==> src/rtl/hififo_pkg.sv <==
// rtl/hififo_pkg.sv - shared state encoding, register offsets and control bits for the DMA write path
package hififo_pkg;

  typedef enum logic [1:0] {
    ST_IDLE = 2'd0,
    ST_RUN  = 2'd1,
    ST_DONE = 2'd2
  } state_t;

  // Word offsets from the block's PIO base address
  localparam logic [12:0] OFF_BASE    = 13'd0;
  localparam logic [12:0] OFF_COUNT   = 13'd1;
  localparam logic [12:0] OFF_CONTROL = 13'd2;

  // CONTROL write bit positions
  localparam int CTRL_START = 0;
  localparam int CTRL_ABORT = 1;
  localparam int CTRL_CLEAR = 2;

endpackage

==> src/rtl/dma_write_sequencer.sv <==
// rtl/dma_write_sequencer.sv - turns FIFO words into sequential host memory-write requests under PIO control
module dma_write_sequencer
  import hififo_pkg::*;
#(
  parameter logic [12:0] REG_BASE = 13'd16
) (
  input  logic        clock,
  input  logic        reset,
  input  logic        pio_write_valid,
  input  logic        pio_read_valid,
  input  logic [12:0] pio_address,
  input  logic [63:0] pio_write_data,
  output logic [63:0] pio_read_data,
  input  logic [63:0] fifo_data,
  input  logic        fifo_valid,
  output logic        fifo_ready,
  output logic        write_request_valid,
  output logic [63:0] write_request_address,
  output logic [63:0] write_request_data,
  input  logic        write_request_ready,
  output logic        busy,
  output logic        interrupt
);

  localparam logic [12:0] ADDR_BASE    = REG_BASE + OFF_BASE;
  localparam logic [12:0] ADDR_COUNT   = REG_BASE + OFF_COUNT;
  localparam logic [12:0] ADDR_CONTROL = REG_BASE + OFF_CONTROL;

  state_t      state, state_next;
  logic [63:0] address;
  logic [31:0] remaining;
  logic [31:0] words_sent;
  logic        done;
  logic        aborted;
  logic        abort_req;

  logic base_write, count_write, control_write;
  logic start, abort, clear;
  logic request_free, transfer;

  assign base_write    = pio_write_valid && (pio_address == ADDR_BASE);
  assign count_write   = pio_write_valid && (pio_address == ADDR_COUNT);
  assign control_write = pio_write_valid && (pio_address == ADDR_CONTROL);
  assign start         = control_write && pio_write_data[CTRL_START];
  assign abort         = control_write && pio_write_data[CTRL_ABORT];
  assign clear         = control_write && pio_write_data[CTRL_CLEAR];

  // Output slot is free when empty or being drained this cycle
  assign request_free = !write_request_valid || write_request_ready;
  assign transfer     = fifo_valid && fifo_ready;

  always_ff @(posedge clock) begin
    if (reset) state <= ST_IDLE;
    else       state <= state_next;
  end

  always_comb begin
    state_next = state;
    case (state)
      ST_IDLE: if (start) state_next = (remaining != 32'd0) ? ST_RUN : ST_DONE;
      ST_RUN:  if (remaining == 32'd0 && request_free) state_next = abort_req ? ST_IDLE : ST_DONE;
      ST_DONE: state_next = ST_IDLE;
      default: state_next = ST_IDLE;
    endcase
  end

  always_comb begin
    busy       = (state == ST_RUN);
    fifo_ready = busy && (remaining != 32'd0) && request_free;
  end

  always_ff @(posedge clock) begin
    if (reset) begin
      address               <= 64'd0;
      remaining             <= 32'd0;
      words_sent            <= 32'd0;
      done                  <= 1'b0;
      aborted               <= 1'b0;
      abort_req             <= 1'b0;
      interrupt             <= 1'b0;
      write_request_valid   <= 1'b0;
      write_request_address <= 64'd0;
      write_request_data    <= 64'd0;
      pio_read_data         <= 64'd0;
    end else begin
      if (!busy && base_write)  address   <= {pio_write_data[63:3], 3'b000};
      if (!busy && count_write) remaining <= pio_write_data[31:0];

      if (transfer) begin
        address               <= address + 64'd8;
        remaining             <= remaining - 32'd1;
        write_request_valid   <= 1'b1;
        write_request_address <= address;
        write_request_data    <= fifo_data;
      end else if (write_request_ready) begin
        write_request_valid <= 1'b0;
      end

      // Clear is applied before the increment so start+clear restarts the tally
      if (transfer)   words_sent <= (clear ? 32'd0 : words_sent) + 32'd1;
      else if (clear) words_sent <= 32'd0;

      if (clear)             done    <= 1'b0;
      if (state == ST_DONE)  done    <= 1'b1;
      if (clear)             aborted <= 1'b0;

      if (busy && abort) begin
        remaining <= 32'd0;
        aborted   <= 1'b1;
        abort_req <= 1'b1;
      end else if (state == ST_IDLE && start) begin
        abort_req <= 1'b0;
      end

      interrupt <= (state == ST_DONE);

      if (pio_read_valid) begin
        if (pio_address == ADDR_BASE)
          pio_read_data <= address;
        else if (pio_address == ADDR_COUNT)
          pio_read_data <= {32'd0, remaining};
        else if (pio_address == ADDR_CONTROL)
          pio_read_data <= {words_sent, 29'd0, aborted, done, busy};
      end
    end
  end

endmodule

==> config.mk <==
export PLATFORM = ihp-sg13g2
export DESIGN_NAME = dma_write_sequencer
export DESIGN_NICKNAME = d
export VERILOG_FILES = /design/src/rtl/hififo_pkg.sv /design/src/rtl/dma_write_sequencer.sv
export SDC_FILE = /design/constraint.sdc
export NUM_CORES = 1
export LEC_CHECK = 0
export ABC_AREA = 0
export BUFFER_PORTS_ARGS = -buffer_cell sg13g2_buf_4
export CORE_MARGIN = 20
export CORE_UTILIZATION = 35
export CTS_BUF_LIST = sg13g2_buf_8
export DETAILED_ROUTE_END_ITERATION = 8
export PLACE_DENSITY = 0.61
export SETUP_SLACK_MARGIN = 0.4
export SLEW_MARGIN = 20
export SYNTH_ARGS = -nofsm -noshare
export SYNTH_HDL_FRONTEND = slang
export SYNTH_SLANG_ARGS = --single-unit
==> constraint.sdc <==
create_clock -name clock -period 1.9 [get_ports clock]
set_input_delay 0.19 -clock clock [delete_from_list [all_inputs] [get_ports clock]]
set_output_delay 0.19 -clock clock [all_outputs]
set_load 0.03 [all_outputs]
### After elaboration in Yosys (flattened, before gate mapping)

Cells that the tools add are included.

* register bits: 327
* input port bits: 147
* output and inout bits: 196
* word-level logic and storage cells: 73

* add/sub/neg operators: 3
* eq/ne operators: 7
* mux-type cells: 21
* reduce and logical (&&, ||, !) cells: 30

Operators with widths (count)
* 2-to-1 mux 64 bit: 5
* 2-to-1 mux 32 bit: 4
* adder 64 x 4 -> 64 bit (second input constant): 1
* == test 13 x 5 -> 1 bit (second input constant): 3
* adder 32 x 1 -> 32 bit (second input constant): 1
* zero test 32 bit: 1
* nonzero test 32 bit: 1
* subtractor 32 x 1 -> 32 bit (second input constant): 1
* logical AND 1 bit: 14
* nonzero test 2 bit: 6
* 2-to-1 mux 2 bit: 4
* 2-to-1 mux 1 bit: 7
* one-hot mux 2 bit (2 select lines): 1
* AND reduction 2 bit: 2
* nonzero test 3 bit: 1
* == test 2 x 1 -> 1 bit (second input constant): 1
* == test 2 bit (second input constant): 1
* zero test 1 bit: 2
* zero test 2 bit: 1
* inequality test 2 x 1 -> 1 bit (second input constant): 1
* inequality test 2 bit (second input constant): 1
* OR reduction 2 bit: 1
* logical OR 1 bit: 1

### Logic depth before layout (Yosys ltp)

Gate-level depths: netlist of the first run.

* depth after elaboration: 6
* mapped depth: 12
* mapped depth without buffers: 7

### Worst setup path before layout of the first run

No wires, ideal clock.

* kind: reg2reg
* from: reg remaining[0]
* to: reg address[57]
* setup time: 0.138 ns
* data arrival time: 1.379 ns
* required time: 1.762 ns
* slack: 0.383 ns
* cell stages (with the launch flop): 12
* buffers on the path: 5
* clock period less this slack: 1.517 ns
* path through: dfrbpq_1 -> buf_4 -> nor4_2 -> and3_1 -> buf_8 -> and4_1 -> buf_8 -> nor2_1 -> buf_4 -> buf_4 -> mux2_1 -> a221oi_1

* cells in the longest elaborated chain, start to end: 5
* elaborated cells between the ends (all ways): 6
* those cells by class: mux (1); reduce/logical (5)

Ends and longest elaborated chain
* start, declared: line dma_write_sequencer.sv:31 `logic [31:0] remaining;`
* start signal, assigned: line dma_write_sequencer.sv:87 `if (!busy && count_write) remaining <= pio_write_data[31:0];`
* start signal, assigned: line dma_write_sequencer.sv:91 `remaining <= remaining - 32'd1;`
* nonzero test 32 bit (*): line dma_write_sequencer.sv:69 `fifo_ready = busy && (remaining != 32'd0) && request_free;`
* logical AND 1 bit (*) (2 in a row): line dma_write_sequencer.sv:69
* logical AND 1 bit (*): line dma_write_sequencer.sv:50 `assign transfer = fifo_valid && fifo_ready;`
* 2-to-1 mux 64 bit or nonzero test 2 bit (tied branches)
* end signal, assigned: line dma_write_sequencer.sv:86 `if (!busy && base_write) address <= {pio_write_data[63:3], 3'b000};`
* end signal, assigned: line dma_write_sequencer.sv:90 `address <= address + 64'd8;`
* end, declared: line dma_write_sequencer.sv:30 `logic [63:0] address;`

Every way passes the cells marked *; elsewhere a longest branch is shown, timed or not.
A chain may end at the register's enable or synchronous reset.

### Worst setup path after layout of the first run

* from: reg remaining[0]
* to: reg address[36]

Same word-level chain as after synthesis.

==> metrics.csv, run 1 <==
metric,value,unit
Max Transition Viols Final,0,
pin count of the biggest net entering global routing,9,
startpoint type of the worst setup path,flip-flop,
Gate power share,3.5,%
Final Hold Fails,0,
number of synthesis warnings,1,
area of the core,90880,sq um
commonest cells in the netlist,"nand2_1 (400), dfrbpq_1 (321), a21oi_1 (278)",
status,"finished, final reports clean",
flip-flop and latch area,15780,sq um
"Cell Area, Synth",32510,sq um
min-delay src,fifo_data[48],
crit path DAT,1.86,ns
combinational family with the most area after synthesis,simple AND/OR/NAND/NOR gates,
mux contribution to synthesized area,3.349,%
Final period util,88.48,%
Internal Power,11.60,mW
Worst Hold Class,in2reg,
Worst Max-Slew Pin Slew,0.3480,ns
clock buffer depth,3,
xor-xnor portion of the synthesized cell area,0.4465,%
most frequent cell after synthesis,nand2_1,
Worst-path clk slew,0.04,ns
TAP cells,0,
drt initial violations,1092,
Final Non-Filler Cells,2979,
RSZ-0062 raised after global routing,yes,
drt drc,0,
"top cells by area, synth","dfrbpq_1 (48%), nand2_1 (8.9%), a21oi_1 (7.8%), buf_1 (3.4%), mux2_1 (3.3%)",
Port Buf Inserts,339,
antenna-violating nets left,0,
Metal4 Use GR,0.3528,%
Yosys reg bits,321,
Final TNS setup,0,ns
Die Width,344.8,um
Metal3 GRT Util,16.39,%
Initial Util,35.78,%
Switching Share,15.44,%
synth unique cells,37,
Seq pwr share,66.6,%
synthesis-to-finish area growth,38.91,%
post-synthesis sequential area ratio,48.37,%
Crit Path Class,reg2reg,
overall routed net length,92330,um
Fillers,5207,
"Setup violations, final",0,
VDD IR max,6.416,mV
Num CTS Buffers,50,
io pins,343,
row count,79,
vias per cell,5.857,
Leak Pwr,3178,nW
DP HPWL,72830,um
max cap viols,0,
TritonCTS clock tree,built,
Skew-Pair Late Insertion Delay,0.32,ns
Fin Clk Skew,0.009880,ns
most used routing layer,Metal2,
slew margin rel.,86.12,%
die area,118900,sq um
placed insts,2782,
CP bufs+invs,4,
WP data required,2.08,ns
htree depth,3,
"Max FO, Critical Path",6,
pwr dens,303.8,nW/um^2
top cell type's share of synthesized area,48.37,%
CP startpoint,remaining[0],
"Core Util, Final",49.70,%
"most used cell, CP",buf_8,
Simple-Gate Fraction of Synth Area,23.70,%
area of the multi-input gates,14570,sq um
RR Startpoint,remaining[0],
Post-Syn Instances,2097,
worst-path cell chain,"nor4_2, and3_2, buf_1, buf_8, and4_2, nor2_2, buf_8, buf_8, mux2_1, a221oi_1",
CP Capture Type,flip-flop,
Routed WL per cell,30.99,um
drt pass-1 iters,5,
Clk network pwr share,29.9,%
Fmax,0.5948,GHz
Synth area leader,dfrbpq_1,
max-fanout violation count,0,
post-layout minimum cycle time,1.681,ns
flop2flop setup slack,0.22,ns
syn_area_per_cell,15.51,sq um
post-synthesis compound-gate area fraction,14.83,%
Metal2 track demand over resource,22.77,%
biggest cell delay along the critical path,0.21,ns
height of the die,344.8,um
initial antenna violation count,0,
critical path's top delay family,simple AND/OR/NAND/NOR gates,
number of nets in the layout,3117,
overall global routing resource usage,9.741,%
Psw,2.119,mW
vias in the first global route,17570,
clk sinks,321,
grt ovf,0,
share of layout cells above drive strength 1,27.02,%
via total after detailed routing,17450,
CTS root buffer,buf_8,
first-pass GRT wire length,133100,um
global placement routability congestion,0.5175,
ant diodes,0,
"Slowest-stage cell, CP",and3_2,
Synth Flop Type,dfrbpq_1,
[power groups by stage]
stage               Combinational [mW]  Clock, mW  Sequential (mW)
floorplan                        0.167          0             9.23
global placement                 0.422          0             9.23
detailed placement               0.425          0             9.23
CTS                              0.440       4.16             9.13
global route                     0.527       4.41             9.13
finish                           0.483       4.10             9.14
[flip-flops by register name (all words and copies together) (netlist names), 2 cells and up]
| signal | count |
|---|---|
| address | 61 |
| pio_read_data | 64 |
| remaining | 32 |
| state | 2 |
| words_sent | 32 |
| write_request_address | 61 |
| write_request_data | 64 |
[path summary, 6_finish.rpt]
check	end	cells past startpoint
max reg2reg	address[36]	10
max	address[36]	10
min reg2reg	pio_read_data[60]	2
min	write_request_data[48]	3
[through the flow]
step	power (mW)	hold slack [ns]	setup WS [ns]	cell area, sq um
2_1_floorplan	9.398	0.2830	0.4023	34870
3_3_place_gp	9.653	0.2860	0.006079	39840
3_5_place_dp	9.655	0.2891	0.06276	39840
4_1_cts	13.74	0.00007336	0.2366	44300
5_1_grt	14.07	-0.005524	0.1403	45170
6_report	13.72	0.04184	0.2188	45170
[logic make-up after synthesis]
kind of cell / after synthesis
simple gates: 882
compound gates: 495
buf+inv: 327
flops: 321
mux: 60
xor+xnor: 10
other cells: 2
[routing by layer]
metal	up-vias	routed length [um]
Metal1	8874	-
Metal2	8030	45930
Metal3	534	42850
Metal5	-	217
Metal4	10	3332
[worst register-to-register path, stage by stage (launching register included)]
cell and delay [ns]:
dfrbpq_2 0.19, nor4_2 0.18, and3_2 0.21, buf_1 0.10, buf_8 0.08, and4_2 0.21
nor2_2 0.11, buf_8 0.12, buf_8 0.09, mux2_1 0.12, a221oi_1 0.14
[layout by cell type (no fill, tap or decap), types with 20 or more instances in the layout]
master,count
a221oi_1,21
and3_1,20
nand4_1,41
buf_8,127
a21oi_2,61
dlygate4sd3_1,24
a21oi_1,218
tiehi,321
mux2_1,60
a22oi_1,75
o21ai_1,99
inv_1,48
nand2_1,323
buf_2,61
nor2b_1,27
buf_16,28
dfrbpq_2,32
nand3_1,63
buf_4,364
dfrbpq_1,289
nor2_1,101
buf_1,232
and4_1,27
nand2_2,77
and2_1,46
nor3_1,57
nor4_2,21
a21o_1,21
[what timing repair did]
action / 4_1_cts / 5_1_grt
setup buffers: 81 / 31
hold buffers: 2 / 22
pin swaps: 148 / 42
hold endpoints to repair: 2 / 22
cloned: 0 / 0
gates resized for setup: 371 / 35
setup endpoints to repair: 252 / 293
[layout make-up]
class / instances / area share [%]
clock buffers: 58 / 3.029
clock inverters: 3 / 0.04017
inverters: 48 / 0.5865
multi-input cells: 1447 / 32.26
flip-flops and latches: 321 / 34.95
tie cells: 324 / 5.206
repair buffers: 778 / 23.93
No activity file was read; power rests on OpenSTA's default activity.
==> inputs of run 2 (changes only) <==
- PLACE_DENSITY: 0.61 -> 0.57
==> run 2 against run 1 <==
Against the previous run:
- non-clock buffer count up 24
- final area is 2.7% lower
- sequential share of layout area grew 1.0 points
- global-route usage grew 0.11 points
- register-to-register slack is essentially flat
- setup slack lost 0.0027 ns
- largest power group unchanged
==> metrics.csv, run 2 (synthesis gave the netlist of run 1 again) <==
metric,value,unit
Clk network pwr share,29.7,%
antenna-violating nets left,0,
WP data required,2.11,ns
drt initial violations,986,
CP bufs+invs,6,
placed insts,2790,
overall global routing resource usage,9.848,%
Internal Power,11.61,mW
pwr dens,312.8,nW/um^2
io pins,343,
CTS root buffer,buf_8,
Pwr Total,13.74,mW
TritonCTS clock tree,built,
row count,79,
Leak Pwr,3188,nW
flop2flop setup slack,0.22,ns
CP Capture Type,flip-flop,
"most used cell, CP",buf_8,
Worst-path clk slew,0.04,ns
Routed WL per cell,30.96,um
vias in the first global route,17640,
DP HPWL,74350,um
critical path's top delay family,simple AND/OR/NAND/NOR gates,
flip-flop and latch area,15800,sq um
Port Buf Inserts,339,
Skew-Pair Late Insertion Delay,0.33,ns
Num CTS Buffers,50,
pin count of the biggest net entering global routing,9,
Worst Hold Class,in2reg,
Final period util,88.63,%
Final TNS setup,0,ns
Final Non-Filler Cells,3002,
Fillers,5428,
max-fanout violation count,0,
Worst Max-Slew Pin Slew,0.4582,ns
status,"finished, final reports clean",
area of the core,90880,sq um
Switching Share,15.51,%
RSZ-0062 raised after global routing,yes,
number of nets in the layout,3141,
via total after detailed routing,17370,
initial antenna violation count,1,
drt pass-1 iters,5,
"Slowest-stage cell, CP",and4_2,
"leading cell type in the layout, fill and taps excluded",nand2_1,
Die Width,344.8,um
VDD IR max,6.453,mV
slew margin rel.,81.73,%
overall routed net length,92950,um
max cap viols,0,
TAP cells,0,
"Setup violations, final",0,
Worst path depth,12,
Crit Path Class,reg2reg,
die area,118900,sq um
area of the multi-input gates,14080,sq um
drt drc,0,
ant diodes,0,
synthesis-to-finish area growth,35.13,%
biggest cell delay along the critical path,0.21,ns
Initial Util,35.78,%
crit path DAT,1.89,ns
"commonest non-fill, non-tap cells in the layout","nand2_1 (390), buf_4 (374), tiehi (321), dfrbpq_1 (282), a21oi_1 (263)",
Final Hold Fails,0,
height of the die,344.8,um
biggest regs,"pio_read_data: 64 flops, write_request_data: 64 flops",
first-pass GRT wire length,133900,um
reg2reg path depth,12,
Gate power share,3.9,%
grt ovf,0,
Max Transition Viols Final,0,
htree depth,3,
Seq pwr share,66.5,%
Fmax,0.5938,GHz
startpoint type of the worst setup path,flip-flop,
clk sinks,321,
clock buffer depth,3,
Fin Clk Skew,0.01972,ns
global placement routability congestion,0.5145,
vias per cell,5.787,
share of layout cells above drive strength 1,22.35,%
"Max FO, Critical Path",7,
Psw,2.131,mW
hold path depth,3,
WHS,0.04562,ns
worst-path cell chain,"nor4_2, and3_2, buf_1, buf_8, and4_2, buf_8, buf_16, buf_8, nor4_2, buf_2, mux2_1, a21oi_2",
post-layout minimum cycle time,1.684,ns
## run 2: cell count changes in the layout (fill, tap and decap cells not counted), sizes merged
| cell | delta |
|---|---|
| buf | -15 |
| dlygate4sd3 | +38 |
## run 2: area by class of cell
cell class / instances / area share [%]
tie: 324 / 5.352
clock buffer: 57 / 3.060
sequential: 321 / 35.95
clock inverter: 3 / 0.04956
inverter: 48 / 0.6112
timing repair buffer: 802 / 22.94
multi-input combinational: 1447 / 32.04
## run 2: metrics by stage
stage	setup WS (ns)	util [%]	cell area [sq um]
2_1_floorplan	0.4023	-	34870
3_5_place_dp	0.02304	43.72	39740
6_report	0.2161	48.35	43940
3_3_place_gp	0.06668	43.72	39740
4_1_cts	0.2449	46.82	42540
5_1_grt	0.1191	48.35	43940
## run 2: worst paths after layout
| check | startpoint | to |
|---|---|---|
| hold reg to reg | pio_read_data[53] | pio_read_data[53] |
| setup / recovery | remaining[0] | address[43] |
| hold / removal | pio_write_data[40] | address[40] |
| setup reg to reg | remaining[0] | address[43] |
## run 2: layer usage
| layer | share of wire (%) | track usage (%) | up-vias | routed length, um |
|---|---|---|---|---|
| Metal1 | - | - | 8913 | - |
| Metal2 | 50 | 22.75 | 8005 | 46040 |
| Metal3 | 47 | 17.01 | 453 | 43990 |
| Metal4 | 3.1 | 0.1461 | 3 | 2900 |
| Metal5 | 0.023 | 0 | - | 21 |
## run 2: power groups by stage
stage / Combinational [mW] / Clock [mW] / Sequential [mW]
floorplan: 0.167 / 0 / 9.23
global placement: 0.429 / 0 / 9.23
detailed placement: 0.431 / 0 / 9.23
CTS: 0.491 / 4.13 / 9.13
global route: 0.580 / 4.38 / 9.13
finish: 0.531 / 4.08 / 9.14
## run 2: what timing repair did
| item | 4_1_cts | 5_1_grt |
|---|---|---|
| setup endpoints to repair | 251 | 274 |
| hold endpoints to repair | 44 | 18 |
| setup buffers | 39 | 51 |
| resized for setup | 102 | 142 |
| hold buffers | 44 | 18 |
| pin swaps | 28 | 68 |
## run 2: tightest hold or removal path, delay by kind of cell
family,cells,cell delay (ns)
and+or+nand+nor,1,0.03
AOI/OAI and AO/OA,1,0.05
buffers and inverters,1,0.06
